===== config.mk =====
export PLATFORM = asap7
export DESIGN_NAME = decode_disp_imm_collector
export DESIGN_NICKNAME = d
export VERILOG_FILES = /design/src/rtl/decode_disp_imm_collector_pkg.sv /design/src/rtl/decode_disp_imm_collector_assembler.sv /design/src/rtl/decode_disp_imm_collector.sv
export SDC_FILE = /design/constraint.sdc
export NUM_CORES = 1
export LEC_CHECK = 0
export ABC_CLOCK_PERIOD_IN_PS = 872
export BUFFER_PORTS_ARGS = -buffer_cell BUFx3_ASAP7_75t_R
export CORE_UTILIZATION = 53
export CORNER = TC
export CTS_CLUSTER_SIZE = 20
export DETAILED_ROUTE_END_ITERATION = 12
export GPL_ROUTABILITY_DRIVEN = 0
export PLACE_DENSITY = 0.81
export SLEW_MARGIN = 5
export SYNTH_ARGS = -nofsm -noshare
export SYNTH_HDL_FRONTEND = slang
export SYNTH_HIERARCHICAL = 1
export SYNTH_MINIMUM_KEEP_SIZE = 0
export SYNTH_SLANG_ARGS = --single-unit

===== constraint.sdc =====
# times in ps, capacitances in fF
create_clock -name clk -period 872 [get_ports clk]
set_input_delay 174.4 -clock clk [delete_from_list [all_inputs] [get_ports clk]]
set_output_delay 174.4 -clock clk [all_outputs]
set_load 10 [all_outputs]

===== src/rtl/decode_disp_imm_collector_pkg.sv =====
// Shared decode definitions: one-hot field lengths, full-length byte counts,
// collector FSM states and length helper functions.
package decode_disp_imm_collector_pkg;

  typedef enum logic [3:0] {
    LEN_8    = 4'b0001,
    LEN_16   = 4'b0010,
    LEN_32   = 4'b0100,
    LEN_FULL = 4'b1000
  } len_oh_e;

  localparam logic [3:0] DISP_FULL_BYTES = 4'd4;
  localparam logic [3:0] IMM_FULL_BYTES  = 4'd6;   // ptr16:32 far pointer

  typedef enum logic [1:0] {
    ST_IDLE,
    ST_DISP,
    ST_IMM,
    ST_DONE
  } state_e;

  // Exactly one length bit set.
  function automatic logic len_is_valid(input logic [3:0] len);
    return (len != 4'd0) && ((len & (len - 4'd1)) == 4'd0);
  endfunction

  // Byte count of a one-hot length; "full" maps to the field's own full size.
  function automatic logic [3:0] len_to_bytes(input logic [3:0] len,
                                              input logic [3:0] full_bytes);
    case (len)
      LEN_8:    return 4'd1;
      LEN_16:   return 4'd2;
      LEN_32:   return 4'd4;
      LEN_FULL: return full_bytes;
      default:  return 4'd0;
    endcase
  endfunction

endpackage


===== src/rtl/decode_disp_imm_collector_assembler.sv =====
// Field byte assembler: takes up to the remaining bytes of the current field
// from the window each cycle and merges them little-endian into a 48-bit
// accumulator. Clears itself when the field completes so it can be reused.
module decode_field_assembler #(
  parameter int IN_BYTES = 4,
  parameter int CW       = $clog2(IN_BYTES + 1)
) (
  input  logic                  clk,
  input  logic                  rst_n,
  input  logic                  i_clear,
  input  logic                  i_active,
  input  logic [3:0]            i_target,
  input  logic [8*IN_BYTES-1:0] i_bytes,
  input  logic [CW-1:0]         i_count,
  output logic [CW-1:0]         o_take,
  output logic [47:0]           o_acc,
  output logic                  o_done
);

  logic [3:0]   r_offset;
  logic [47:0]  r_acc;
  logic [3:0]   w_rem;
  logic [3:0]   w_cnt4;
  logic [3:0]   w_take4;
  logic [127:0] w_pad;

  assign w_rem   = i_target - r_offset;
  assign w_cnt4  = 4'(i_count);
  assign w_take4 = !i_active ? 4'd0 : ((w_rem < w_cnt4) ? w_rem : w_cnt4);
  assign o_take  = CW'(w_take4);
  assign o_done  = i_active && ((r_offset + w_take4) == i_target);
  // Zero padding keeps every window byte index in range.
  assign w_pad   = 128'(i_bytes);

  // Merge this cycle's bytes into the accumulator at the running offset.
  always_comb begin
    o_acc = r_acc;
    for (int i = 0; i < 6; i++) begin
      if (i >= int'(r_offset) && i < int'(r_offset) + int'(w_take4))
        o_acc[8*i +: 8] = w_pad[8*(i - int'(r_offset)) +: 8];
    end
  end

  // Offset/accumulator; restart from zero on clear or field completion.
  always_ff @(posedge clk or negedge rst_n) begin
    if (!rst_n) begin
      r_offset <= 4'd0;
      r_acc    <= '0;
    end else if (i_clear || o_done) begin
      r_offset <= 4'd0;
      r_acc    <= '0;
    end else if (i_active) begin
      r_offset <= r_offset + w_take4;
      r_acc    <= o_acc;
    end
  end

endmodule


===== src/rtl/decode_disp_imm_collector.sv =====
// Decode-stage displacement/immediate collector. Latches a stage-3 descriptor,
// gathers disp then imm bytes from the prefetch window over several cycles,
// extends them and presents one result to the execute queue.
module decode_disp_imm_collector
  import decode_disp_imm_collector_pkg::*;
#(
  parameter int IN_BYTES = 4,
  parameter int DISP_W   = 32,
  parameter int IMM_W    = 48,
  localparam int CW      = $clog2(IN_BYTES + 1)
) (
  input  logic                  clk,
  input  logic                  rst_n,
  input  logic                  flush,
  input  logic                  req_valid,
  output logic                  req_ready,
  input  logic                  req_disp_present,
  input  logic [3:0]            req_disp_len,
  input  logic                  req_disp_sext,
  input  logic                  req_imm_present,
  input  logic [3:0]            req_imm_len,
  input  logic                  req_imm_sext,
  input  logic [8*IN_BYTES-1:0] win_bytes,
  input  logic [CW-1:0]         win_count,
  output logic [CW-1:0]         win_consume,
  output logic                  out_valid,
  input  logic                  out_ready,
  output logic [DISP_W-1:0]     out_displacement,
  output logic [IMM_W-1:0]      out_immediate,
  output logic [3:0]            out_byte_count,
  output logic                  out_len_error
);

  state_e              r_state, w_state_nxt;
  logic [3:0]          r_disp_bytes, r_imm_bytes;
  logic                r_disp_sext, r_imm_sext;
  logic [DISP_W-1:0]   r_disp;
  logic [IMM_W-1:0]    r_imm;
  logic [3:0]          r_count;
  logic                r_len_err;

  logic                w_accept, w_active, w_field_done, w_len_err;
  logic [3:0]          w_target, w_disp_bytes, w_imm_bytes;
  logic [CW-1:0]       w_take;
  logic [47:0]         w_acc;

  function automatic logic [31:0] ext_disp(input logic [47:0] acc,
                                           input logic [3:0] n, input logic sx);
    case (n)
      4'd1:    return {{24{sx & acc[7]}},  acc[7:0]};
      4'd2:    return {{16{sx & acc[15]}}, acc[15:0]};
      default: return acc[31:0];
    endcase
  endfunction

  // A 6-byte far pointer is taken as-is; shorter immediates extend to 48 bits.
  function automatic logic [47:0] ext_imm(input logic [47:0] acc,
                                          input logic [3:0] n, input logic sx);
    case (n)
      4'd1:    return {{40{sx & acc[7]}},  acc[7:0]};
      4'd2:    return {{32{sx & acc[15]}}, acc[15:0]};
      4'd4:    return {{16{sx & acc[31]}}, acc[31:0]};
      default: return acc;
    endcase
  endfunction

  // Malformed lengths collapse to a zero-byte field; absent fields never error.
  assign w_disp_bytes = (req_disp_present && len_is_valid(req_disp_len))
                        ? len_to_bytes(req_disp_len, DISP_FULL_BYTES) : 4'd0;
  assign w_imm_bytes  = (req_imm_present && len_is_valid(req_imm_len))
                        ? len_to_bytes(req_imm_len, IMM_FULL_BYTES) : 4'd0;
  assign w_len_err    = (req_disp_present && !len_is_valid(req_disp_len)) ||
                        (req_imm_present  && !len_is_valid(req_imm_len));
  assign w_accept     = (r_state == ST_IDLE) && req_valid && !flush;

  decode_field_assembler #(.IN_BYTES(IN_BYTES), .CW(CW)) u_asm (
    .clk      (clk),
    .rst_n    (rst_n),
    .i_clear  (flush),
    .i_active (w_active),
    .i_target (w_target),
    .i_bytes  (win_bytes),
    .i_count  (win_count),
    .o_take   (w_take),
    .o_acc    (w_acc),
    .o_done   (w_field_done)
  );

  assign win_consume      = w_take;
  assign out_displacement = r_disp;
  assign out_immediate    = r_imm;
  assign out_byte_count   = r_count;
  assign out_len_error    = r_len_err;

  // FSM state register.
  always_ff @(posedge clk or negedge rst_n) begin
    if (!rst_n) r_state <= ST_IDLE;
    else        r_state <= w_state_nxt;
  end

  // Next state, handshakes and which field the assembler is working on.
  always_comb begin
    w_state_nxt = r_state;
    req_ready   = 1'b0;
    out_valid   = 1'b0;
    w_active    = 1'b0;
    w_target    = 4'd0;
    case (r_state)
      ST_IDLE: begin
        req_ready = 1'b1;
        if (req_valid)
          w_state_nxt = (w_disp_bytes != 4'd0) ? ST_DISP :
                        (w_imm_bytes  != 4'd0) ? ST_IMM  : ST_DONE;
      end
      ST_DISP: begin
        w_active = 1'b1;
        w_target = r_disp_bytes;
        if (w_field_done)
          w_state_nxt = (r_imm_bytes != 4'd0) ? ST_IMM : ST_DONE;
      end
      ST_IMM: begin
        w_active = 1'b1;
        w_target = r_imm_bytes;
        if (w_field_done) w_state_nxt = ST_DONE;
      end
      ST_DONE: begin
        out_valid = 1'b1;
        if (out_ready) w_state_nxt = ST_IDLE;
      end
      default: w_state_nxt = ST_IDLE;
    endcase
    // Flush wins: nothing is taken from the window and we return to IDLE.
    if (flush) begin
      w_state_nxt = ST_IDLE;
      w_active    = 1'b0;
    end
  end

  // Descriptor latch on accept; result capture on each field's completion.
  always_ff @(posedge clk or negedge rst_n) begin
    if (!rst_n) begin
      r_disp_bytes <= 4'd0;
      r_imm_bytes  <= 4'd0;
      r_disp_sext  <= 1'b0;
      r_imm_sext   <= 1'b0;
      r_disp       <= '0;
      r_imm        <= '0;
      r_count      <= 4'd0;
      r_len_err    <= 1'b0;
    end else if (flush) begin
      r_count      <= 4'd0;
    end else if (w_accept) begin
      r_disp_bytes <= w_disp_bytes;
      r_imm_bytes  <= w_imm_bytes;
      r_disp_sext  <= req_disp_sext;
      r_imm_sext   <= req_imm_sext;
      r_disp       <= '0;
      r_imm        <= '0;
      r_count      <= 4'd0;
      r_len_err    <= w_len_err;
    end else if (w_active) begin
      r_count <= r_count + 4'(w_take);
      if (w_field_done) begin
        if (r_state == ST_DISP) r_disp <= ext_disp(w_acc, r_disp_bytes, r_disp_sext);
        else                    r_imm  <= ext_imm(w_acc, r_imm_bytes, r_imm_sext);
      end
    end
  end

endmodule


## Word-level counts from Yosys, hierarchy flattened

Cells that the tools add are included.

| word-level totals | value |
|---|---|
| bits in registers | 149 |
| bits in latches | 0 |
| RAM bits | 0 |
| memory bits (read-only) | 0 |
| output and inout port bits | 90 |
| memories kept | 0 |

| operators by class | value |
|---|---|
| add/subtract/negate cells | 12 |
| multiply operators | 0 |
| div/mod/pow operators | 0 |
| order comparisons | 13 |
| equal/unequal tests | 22 |
| shift operators | 6 |
| mux-type cells | 43 |
| bitwise logic cells | 8 |
| reductions and logical operators | 39 |

Operator list:

| cell | number |
|---|---|
| variable part select 128 x 32 -> 8 bit | 6 |
| two-way mux 48 bit | 6 |
| case mux 48 bit (3 select lines) | 1 |
| two-way mux 32 bit | 4 |
| < comparator 3 x 32 -> 1 bit (first input constant) | 2 |
| < comparator 4 x 32 -> 1 bit (first input constant) | 2 |
| case mux 32 bit (2 select lines) | 1 |
| two-way mux 8 bit | 6 |
| two-way mux 4 bit | 9 |
| < comparator 1 x 32 -> 1 bit (first input constant) | 1 |
| < comparator 2 x 32 -> 1 bit (first input constant) | 1 |
| nonzero test 4 bit | 5 |
| equality test 4 x 1 -> 1 bit (second input constant) | 4 |
| equality test 4 x 2 -> 1 bit (second input constant) | 4 |
| logical AND 1 bit | 15 |
| equality test 4 x 3 -> 1 bit (second input constant) | 3 |
| two-way mux 2 bit | 6 |
| case mux 3 bit (4 select lines) | 1 |
| AND reduction 4 bit | 3 |
| subtractor 1 x 4 -> 5 bit (first input constant) | 2 |
| subtractor 2 x 4 -> 5 bit (first input constant) | 2 |
| subtractor 3 x 4 -> 5 bit (first input constant) | 2 |
| case mux 3 bit (3 select lines) | 1 |
| AND 4 bit | 2 |
| 29 further kinds | 54 |

## Depth between registers and ports, before layout

Gate-level depths: netlist of the first run.

| logic depth | value |
|---|---|
| word-level depth | 16 |
| mapped depth | 27 |
| mapped depth without buffers | 22 |

## Hierarchy

Netlist of the first run, hierarchy kept.

By module, submodules not included:

| module | instances | cells each | area each (um^2) | seq. area each (um^2) |
|---|---|---|---|---|
| decode_disp_imm_collector | 1 | 516 | 74.635 | 36.013 |
| decode_field_assembler | 1 | 523 | 66.266 | 19.712 |

## Least setup slack after synthesis of the first run

No wires, ideal clock.

| timing path | value |
|---|---|
| path type | register -> register |
| start | reg r_state[1] |
| end | reg r_imm[37], in the netlist out_immediate[37] |
| library setup time | 8.4 ps |
| data arrival time | 885.5 ps |
| required time | 863.6 ps |
| slack | -21.8 ps |
| cell stages (with the launch flop) | 24 |
| clock period less this slack | 893.8 ps |
| path through | DFFASRHQNx1 -> BUFx3 -> INVx1 -> NAND2x1 -> OAI22x1 -> NOR2x1 -> FAx1 -> AOI211x1 -> OA21x2 -> OA211x2 -> AOI21x1 -> FAx1 -> INVx1 -> AND4x1 -> BUFx6f -> AOI21x1 -> BUFx3 -> AO21x1 -> AND3x1 -> OA211x2 -> BUFx6f -> OA21x2 -> BUFx12f -> OR2x6 |

| between the ends | value |
|---|---|
| cells in the longest elaborated chain, start to end | 16 |

Ends and longest elaborated chain:

| what | RTL line | RTL |
|---|---|---|
| start: declaration | decode_disp_imm_collector.sv:34 | `state_e r_state, w_state_nxt;` |
| start signal: assignment | decode_disp_imm_collector.sv:98 | `else r_state <= w_state_nxt;` |
| equality test 2 bit or equality test 2 x 1 -> 1 bit (tied branches) | decode_disp_imm_collector.sv:108 | `case (r_state)` |
| case mux 4 bit (2 select lines) * | decode_disp_imm_collector.sv:108 |  |
| named net w_target[0] | decode_disp_imm_collector.sv:43 | `logic [3:0] w_target, w_disp_bytes, w_imm_bytes;` |
| subtractor 4 bit * | decode_disp_imm_collector_assembler.sv:27 | `assign w_rem = i_target - r_offset;` |
| < comparator 4 x 3 -> 1 bit | decode_disp_imm_collector_assembler.sv:29 | `assign w_take4 = !i_active ? 4'd0 : ((w_rem < w_cnt4) ? w_rem : w_cnt4);` |
| two-way mux 4 bit * (2 in a row) | decode_disp_imm_collector_assembler.sv:29 |  |
| adder 4 x 4 -> 5 bit * | decode_disp_imm_collector_assembler.sv:39 | `if (i >= int'(r_offset) && i < int'(r_offset) + int'(w_take4))` |
| < comparator 1 x 32 -> 1 bit * | decode_disp_imm_collector_assembler.sv:39 |  |
| logical AND 1 bit * | decode_disp_imm_collector_assembler.sv:39 |  |
| two-way mux 8 bit * | decode_disp_imm_collector_assembler.sv:39 |  |
| named net w_acc[7] | decode_disp_imm_collector.sv:45 | `logic [47:0] w_acc;` |
| AND 1 bit * | decode_disp_imm_collector.sv:60 | `4'd1: return {{40{sx & acc[7]}}, acc[7:0]};` |
| case mux 48 bit (3 select lines) * | decode_disp_imm_collector.sv:59 | `case (n)` |
| two-way mux 48 bit * | decode_disp_imm_collector.sv:164 | `if (r_state == ST_DISP) r_disp <= ext_disp(w_acc, r_disp_bytes, r_disp_sext);` |
| two-way mux 48 bit * | decode_disp_imm_collector.sv:163 | `if (w_field_done) begin` |
| two-way mux 48 bit * | decode_disp_imm_collector.sv:161 | `end else if (w_active) begin` |
| two-way mux 48 bit * | decode_disp_imm_collector.sv:152 | `end else if (w_accept) begin` |
| end signal: assignment | decode_disp_imm_collector.sv:165 | `else r_imm <= ext_imm(w_acc, r_imm_bytes, r_imm_sext);` |
| end: declaration | decode_disp_imm_collector.sv:38 | `logic [IMM_W-1:0] r_imm;` |

The timed path passes the listed nets; every way through them passes the cells marked *. The select of a mux whose other input is x is not followed.
A chain may end at the register's enable or synchronous reset.

## Worst setup path after layout of the first run

| timing path | value |
|---|---|
| start | reg r_state[0] |
| end | reg r_imm[46], in the netlist out_immediate[46] |

| between the ends | value |
|---|---|
| cells in the longest elaborated chain, start to end | 16 |

Ends and longest elaborated chain:

| what | RTL line | RTL |
|---|---|---|
| equality test 2 bit or equality test 2 x 1 -> 1 bit (tied branches) | decode_disp_imm_collector.sv:108 |  |
| case mux 4 bit (2 select lines) * | decode_disp_imm_collector.sv:108 |  |
| named net w_target[0] | decode_disp_imm_collector.sv:43 |  |
| subtractor 4 bit * | decode_disp_imm_collector_assembler.sv:27 |  |
| < comparator 4 x 3 -> 1 bit | decode_disp_imm_collector_assembler.sv:29 |  |
| two-way mux 4 bit * (2 in a row) | decode_disp_imm_collector_assembler.sv:29 |  |
| adder 4 x 4 -> 5 bit * | decode_disp_imm_collector_assembler.sv:39 |  |
| < comparator 2 x 32 -> 1 bit * | decode_disp_imm_collector_assembler.sv:39 |  |
| logical AND 1 bit * | decode_disp_imm_collector_assembler.sv:39 |  |
| two-way mux 8 bit * | decode_disp_imm_collector_assembler.sv:39 |  |
| named net w_acc[15] | decode_disp_imm_collector.sv:45 |  |
| AND 1 bit * | decode_disp_imm_collector.sv:61 | `4'd2: return {{32{sx & acc[15]}}, acc[15:0]};` |
| case mux 48 bit (3 select lines) * | decode_disp_imm_collector.sv:59 |  |
| two-way mux 48 bit * | decode_disp_imm_collector.sv:164 |  |
| two-way mux 48 bit * | decode_disp_imm_collector.sv:163 |  |
| two-way mux 48 bit * | decode_disp_imm_collector.sv:161 |  |
| two-way mux 48 bit * | decode_disp_imm_collector.sv:152 |  |

Marked as above.

==> results of run 1 <==
-- cell usage in the layout (no fill, tap or decap), drive strengths merged, types with 6 or more instances in the layout --
cell / Yosys / routed
OAI21: 10 / 10
OR2: 23 / 23
AND2: 51 / 51
TIEHI: 2 / 147
OR3: 17 / 17
AO221: 8 / 8
OA21: 36 / 36
DFFASRHQN: 147 / 147
NAND2: 75 / 75
INV: 168 / 177
OA211: 45 / 45
BUF: 74 / 184
AND3: 25 / 25
AO22: 37 / 37
AOI21: 21 / 21
XOR2: 7 / 7
XNOR2: 15 / 15
AO21: 112 / 112
AND4: 6 / 6
NOR2: 25 / 25
AO32: 72 / 72
OAI22: 20 / 20
-- area by class of cell --
type / instances / area share [%]
clock buffers: 21 / 2.45
clock inverters: 11 / 0.930
inverters: 168 / 4.52
multi-input cells: 647 / 43.4
flip-flops and latches: 147 / 33.9
well taps: 120 / 2.13
tie cells: 149 / 3.96
repair buffers: 163 / 8.75
-- power by group through the flow --
stage,combinational (mW),clock (mW),sequential (mW)
after global placement,0.415,0,0.191
after global routing,0.436,0.196,0.190
after floorplan,0.352,0,0.187
after CTS,0.419,0.190,0.189
final,0.421,0.190,0.189
after detailed placement,0.417,0,0.192
-- per-stage QoR --
| step | utilization (%) | cell area [µm²] | total power, mW | setup TNS, ps |
|---|---|---|---|---|
| 6_report | 62.5 | 165 | 0.800 | 0 |
| 5_1_grt | 62.5 | 165 | 0.823 | 0 |
| 4_1_cts | 62.5 | 164 | 0.798 | 0 |
| 3_5_place_dp | 60.2 | 159 | 0.609 | -21.0 |
| 3_3_place_gp | 60.2 | 159 | 0.606 | 0 |
| 2_1_floorplan | - | 147 | 0.539 | 0 |
-- repair_timing --
item                                    CTS  global route
setup buffers                             3             1
gates resized for setup                   1             1
endpoints found under the setup margin   16            43
pin swaps                                 1             2
-- per-layer routing --
metal	vias to the layer above	part of all wire (%)	GRT usage [%]	wire [µm]
M3	968	51	24.4	1700
M5	0	3.5	3.11	118
M4	123	12	3.07	402
M6	0	0	0	0
M2	6001	34	27.1	1120
M1	4004	-	-	-
M7	-	0	0	0
-- worst max-delay path, cell delays in order, from the launching register on --
cell         delay [ps]
DFFASRHQNx1          63
BUFx3                35
NAND2x2              22
OAI22x1              22
NOR2x1               25
FAx1                 48
BUFx3                29
INVx1                13
NAND2x1              19
AO21x1               27
AO21x1               44
AOI21x1              29
FAx1                 36
XNOR2x2              36
XNOR2x2              39
INVx1                18
AND4x2               57
NOR2x2               30
AND2x2               31
AO21x1               29
AND3x1               21
OA211x2              55
OA21x2               40
BUFx6f               24
OR2x6                27
-- path summary, 6_finish.rpt --
check	to	slack [ps]	cells past startpoint
setup / recovery	out_immediate[46]	33	24
hold / removal	u_asm/r_acc[19]	57	1
setup reg to reg	out_immediate[46]	33	24
hold reg to reg	u_asm/r_acc[19]	57	1
max in group asynchronous	out_immediate[8]	586	2
min in group asynchronous	out_immediate[31]	121	1
-- kinds of logic after synthesis --
family | count (synthesis) | share of synthesized area, %
other | 3 | 0.0931
xor gates and xnor gates | 22 | 2.54
and+or+nand+nor | 240 | 16.3
adders and majority gates | 4 | 0.528
buffers and inverters | 242 | 9.76
DFF | 147 | 39.5
AOI/OAI and AO/OA | 381 | 31.2
-- state kept, by name (all words and copies together) (netlist names) --
register,flops
out_len_error,1
u_asm/r_acc,48
r_disp_bytes,3
r_imm_bytes,3
r_disp_sext,1
out_byte_count,4
r_imm_sext,1
out_displacement,32
r_state,2
out_immediate,48
u_asm/r_offset,4
==> impl_metrics.env, run 1 <==
export IMPL_cts_htree_levels=4
export IMPL_yosysTopAreaCell="DFFASRHQNx1"
export IMPL_wirelength_um=3350
export IMPL_power_switching_uw=372
export IMPL_drtIter0Drc=415
export IMPL_post_route_period_util_pct=96.2
export IMPL_multiInputGateArea_um2=71.4
export IMPL_chipHeight_um=18.3
export IMPL_cts_buffers=17
export IMPL_grt_max_degree=91
export IMPL_r2r_start="r_state[0]"
export IMPL_max_slew_margin_rel_pct=20.6
export IMPL_final_cell_count_no_fill=1426
export IMPL_grt_overflow=0
export IMPL_hp_class="reg -> reg"
export IMPL_start_util_pct=53.5
export IMPL_cts_tree="done"
export IMPL_power_per_cell_area_nw_per_um2=4860
export IMPL_max_cap_violations=0
export IMPL_rsz0062_at_grt="false"
export IMPL_clkPwrFrac_pct=23.8
export IMPL_power_share_sequential_pct=23.6
export IMPL_worstMarginPinSlew_ps=254
export IMPL_holdBufCountCts=0
export IMPL_grt_usage_pct=11.8
export IMPL_layout_nets=1348
export IMPL_worst_ir_drop_vdd_mv=2.44
export IMPL_ys_warn_count=33
export IMPL_synth_seq_cells=147
export IMPL_p_int_uw=428
export IMPL_first_global_vias=9901
export IMPL_dp_slack_ps=-2.36
export IMPL_combPwrFrac_pct=52.6
export IMPL_worstSetupEndpointType="register"
export IMPL_diodes=0
export IMPL_vias=11096
export IMPL_io_buffers=141
export IMPL_post_synth_top_count_cell="INVx1"
export IMPL_core_rowCount=60
export IMPL_yosysUniqueCellTypes=52
export IMPL_cp_required_ps=949
export IMPL_fmax_ghz=1.19
export IMPL_fillers=1377
export IMPL_place_inst=1390
export IMPL_synthTopCellsByCount="INVx1, DFFASRHQNx1, AO21x1"
export IMPL_area_delta_synth_final_pct=16.8
export IMPL_hold_ws_ps=57.5
export IMPL_avgViaCountPerCell=7.78
export IMPL_clk_pin_slew_ps=16
export IMPL_dpl_hpwl_um=2460
export IMPL_coreArea_um2=263
export IMPL_insertion_delay_ps=85
export IMPL_cp_max_fo=17
export IMPL_netlist_area_um2=141
export IMPL_min_period_ps=839
export IMPL_p_leak_nw=139
export IMPL_swShare_pct=46.5
export IMPL_crit_type="reg -> reg"
export IMPL_crit_arrival_ps=916
export IMPL_synthCells=1039
export IMPL_async_flop_share_pct=100
export IMPL_cts_root_buf="BUFx4"
export IMPL_status="finished clean"
export IMPL_setup_slack_ps=33.3
export IMPL_layout_drive_gt1_share_pct=32.5
export IMPL_synth_top_cell_area_share_pct=39.5
export IMPL_clk_path_buf_depth=2
export IMPL_finClkSkew_ps=6.54
export IMPL_final_max_slew_viol_count=0
export IMPL_num_io_pins=142
export IMPL_crit_start="r_state[0]"
export IMPL_hold_start="u_asm/r_acc[19]"
export IMPL_finalSetupViolCount=0
export IMPL_final_hold_viol_count=0
export IMPL_wl_per_cell_um=2.35
export IMPL_avgSynthCellArea_um2=0.136
export IMPL_yosys_most_used_dff="DFFASRHQNx1"
export IMPL_ys_seq_area_share_pct=39.5
export IMPL_clkSinkCount=147
export IMPL_ant_nets=0
export IMPL_die_x_um=18.3
export IMPL_seq_area_um2=55.7
export IMPL_drcViolationCount=0
export IMPL_die_area_um2=335
export IMPL_critPathLaunchType="register"
export IMPL_synthTopCellsByArea="DFFASRHQNx1, AO21x1, AO32x1"
export IMPL_firstDrtPassIters=4
export IMPL_grt_first_pass_wirelength_um=5170
No activity file was read; power rests on OpenSTA's default activity.
==> run 2: changes to the inputs <==
- ABC_CLOCK_PERIOD_IN_PS: 872 -> 950
- CORE_UTILIZATION: 53 -> 59
- PLACE_DENSITY: 0.81 -> 0.86
- clock period: 872 -> 950 ps (I/O delays scaled with it)
==> impl_metrics.env, run 2 (synthesis results as in run 1) <==
export IMPL_hold_start="u_asm/r_acc[19]"
export IMPL_grt_overflow=0
export IMPL_post_route_period_util_pct=96.4
export IMPL_worstSetupEndpointType="register"
export IMPL_cts_htree_levels=4
export IMPL_dp_slack_ps=-3.19
export IMPL_num_io_pins=142
export IMPL_cp_slowest_cell="DFFASRHQNx1"
export IMPL_hold_path_depth=1
export IMPL_clk_path_buf_depth=2
export IMPL_clk_pin_slew_ps=17
export IMPL_r2r_start="r_state[0]"
export IMPL_final_max_slew_viol_count=0
export IMPL_clkSinkCount=147
export IMPL_vias=11222
export IMPL_coreArea_um2=233
export IMPL_reg2reg_slack_ps=34
export IMPL_finalSetupTns_ps=0
export IMPL_area_delta_synth_final_pct=16.6
export IMPL_drtIter0Drc=396
export IMPL_drcViolationCount=0
export IMPL_finalSetupViolCount=0
export IMPL_cp_required_ps=1016
export IMPL_wl_per_cell_um=2.31
export IMPL_crit_type="reg -> reg"
export IMPL_io_buffers=141
export IMPL_die_area_um2=305
export IMPL_critPathLaunchType="register"
export IMPL_max_slew_margin_rel_pct=18.5
export IMPL_worstMarginPinSlew_ps=261
export IMPL_layout_drive_gt1_share_pct=32.0
export IMPL_min_period_ps=916
export IMPL_chipHeight_um=17.5
export IMPL_status="finished clean"
export IMPL_place_inst=1378
export IMPL_critPathMaxStageDelay_ps=62
export IMPL_holdBufCountCts=0
export IMPL_finClkSkew_ps=5.38
export IMPL_avgViaCountPerCell=7.94
export IMPL_power_total_uw=733
export IMPL_cts_buffers=17
export IMPL_fillers=1133
export IMPL_final_hold_viol_count=0
export IMPL_hold_ws_ps=57.8
export IMPL_fmax_ghz=1.09
export IMPL_finalInstanceArea_um2=164
export IMPL_cts_root_buf="BUFx4"
export IMPL_whs_endpoint="u_asm/r_acc[19]"
export IMPL_insertion_delay_ps=86
export IMPL_core_rowCount=56
export IMPL_firstDrtPassIters=4
export IMPL_hp_class="reg -> reg"
export IMPL_layout_nets=1343
export IMPL_grt_max_degree=94
export IMPL_ff2ff_path_depth=24
export IMPL_diodes=0
export IMPL_r2r_end="out_immediate[43]"
export IMPL_ant_nets=0
export IMPL_final_cell_mix="INVx1, BUFx3, DFFASRHQNx1, TIEHIx1, AO21x1"
export IMPL_first_global_vias=9990
export IMPL_worst_ir_drop_vdd_mv=1.87
export IMPL_path_cells="BUFx3, NAND2x1, OAI22x1, NOR2x1, FAx1, BUFx3, AO211x2, AO21x1, AO21x1, AOI21x1, FAx1, XNOR2x2, XNOR2x2, INVx1, AND4x1, AOI21x1, BUFx3, NOR2x1, AO21x1, AND3x1, OA211x2, OA21x2, BUFx6f, OR2x6"
export IMPL_grt_first_pass_wirelength_um=5060
export IMPL_final_cell_count_no_fill=1413
export IMPL_wirelength_um=3260
export IMPL_final_core_util_pct=70.6
export IMPL_place_area_um2=158
export IMPL_crit_arrival_ps=982
export IMPL_setup_slack_ps=34.3
export IMPL_max_cap_violations=0
export IMPL_cp_max_fo=24
export IMPL_start_util_pct=60.6
export IMPL_dpl_hpwl_um=2400
export IMPL_cts_tree="done"
export IMPL_power_per_cell_area_nw_per_um2=4460
export IMPL_final_common_cell="INVx1"
export IMPL_rsz0062_at_grt="false"
export IMPL_die_x_um=17.5
export IMPL_grt_usage_pct=12.8
export IMPL_p_leak_nw=138
[run 2: cell types whose count changed in the layout (fill, tap and decap cells not counted), sizes merged]
cell | before | now
BUF | 184 | 177
CKINVDC | 2 | 4
[run 2: area by class of cell]
cell class	count	area (µm²)	share of cell area, %
Tie cell	149	6.52	3.97
Sequential cell	147	55.7	33.9
Inverter	168	7.39	4.50
Tap cell	112	3.27	1.99
Clock inverter	13	2.27	1.38
Timing Repair Buffer	158	14.0	8.53
Multi-Input combinational cell	647	71.3	43.4
Clock buffer	19	3.75	2.28
[run 2: per-layer routing]
layer,share of wire [%],GRT usage [%],routed length (µm),vias up
M7,0,0,0,-
M6,0.031,0,1,0
M5,4.1,3.58,133,3
M4,14,3.37,468,133
M3,50,26.2,1620,1088
M2,32,29.8,1040,6003
M1,-,-,-,3995
[run 2: how the worst max path moves through the flow]
stage / startpoint / end / cells past startpoint
floorplan: r_state[1] / out_immediate[37] / 23
global placement: r_state[0] / out_immediate[45] / 22
detailed placement: r_state[0] / out_immediate[45] / 22
CTS: r_state[0] / out_immediate[43] / 23
global route: r_state[0] / out_immediate[43] / 24
finish: r_state[0] / out_immediate[43] / 24
[run 2: where the power goes]
part	total, mW	switching [mW]	internal, mW
registers	0.173	0.0192	0.154
logic	0.384	0.240	0.144
clock network	0.176	0.0851	0.0907
[run 2: repair_timing]
item / 4_1_cts / 5_1_grt
endpoints found under the setup margin: 16 / 16
resized for setup: 0 / 0
setup buffers: 1 / 2
pin swaps: 1 / 2
[run 2: worst max-delay path: cells and delay by family, from the launching register on]
kind	cells	cell delay (ps)
and+or+nand+nor	6	190
AOI/OAI and AO/OA	9	314
adders and majority gates	2	92
buffers and inverters	5	146
xor gates and xnor gates	2	74
DFF	1	62
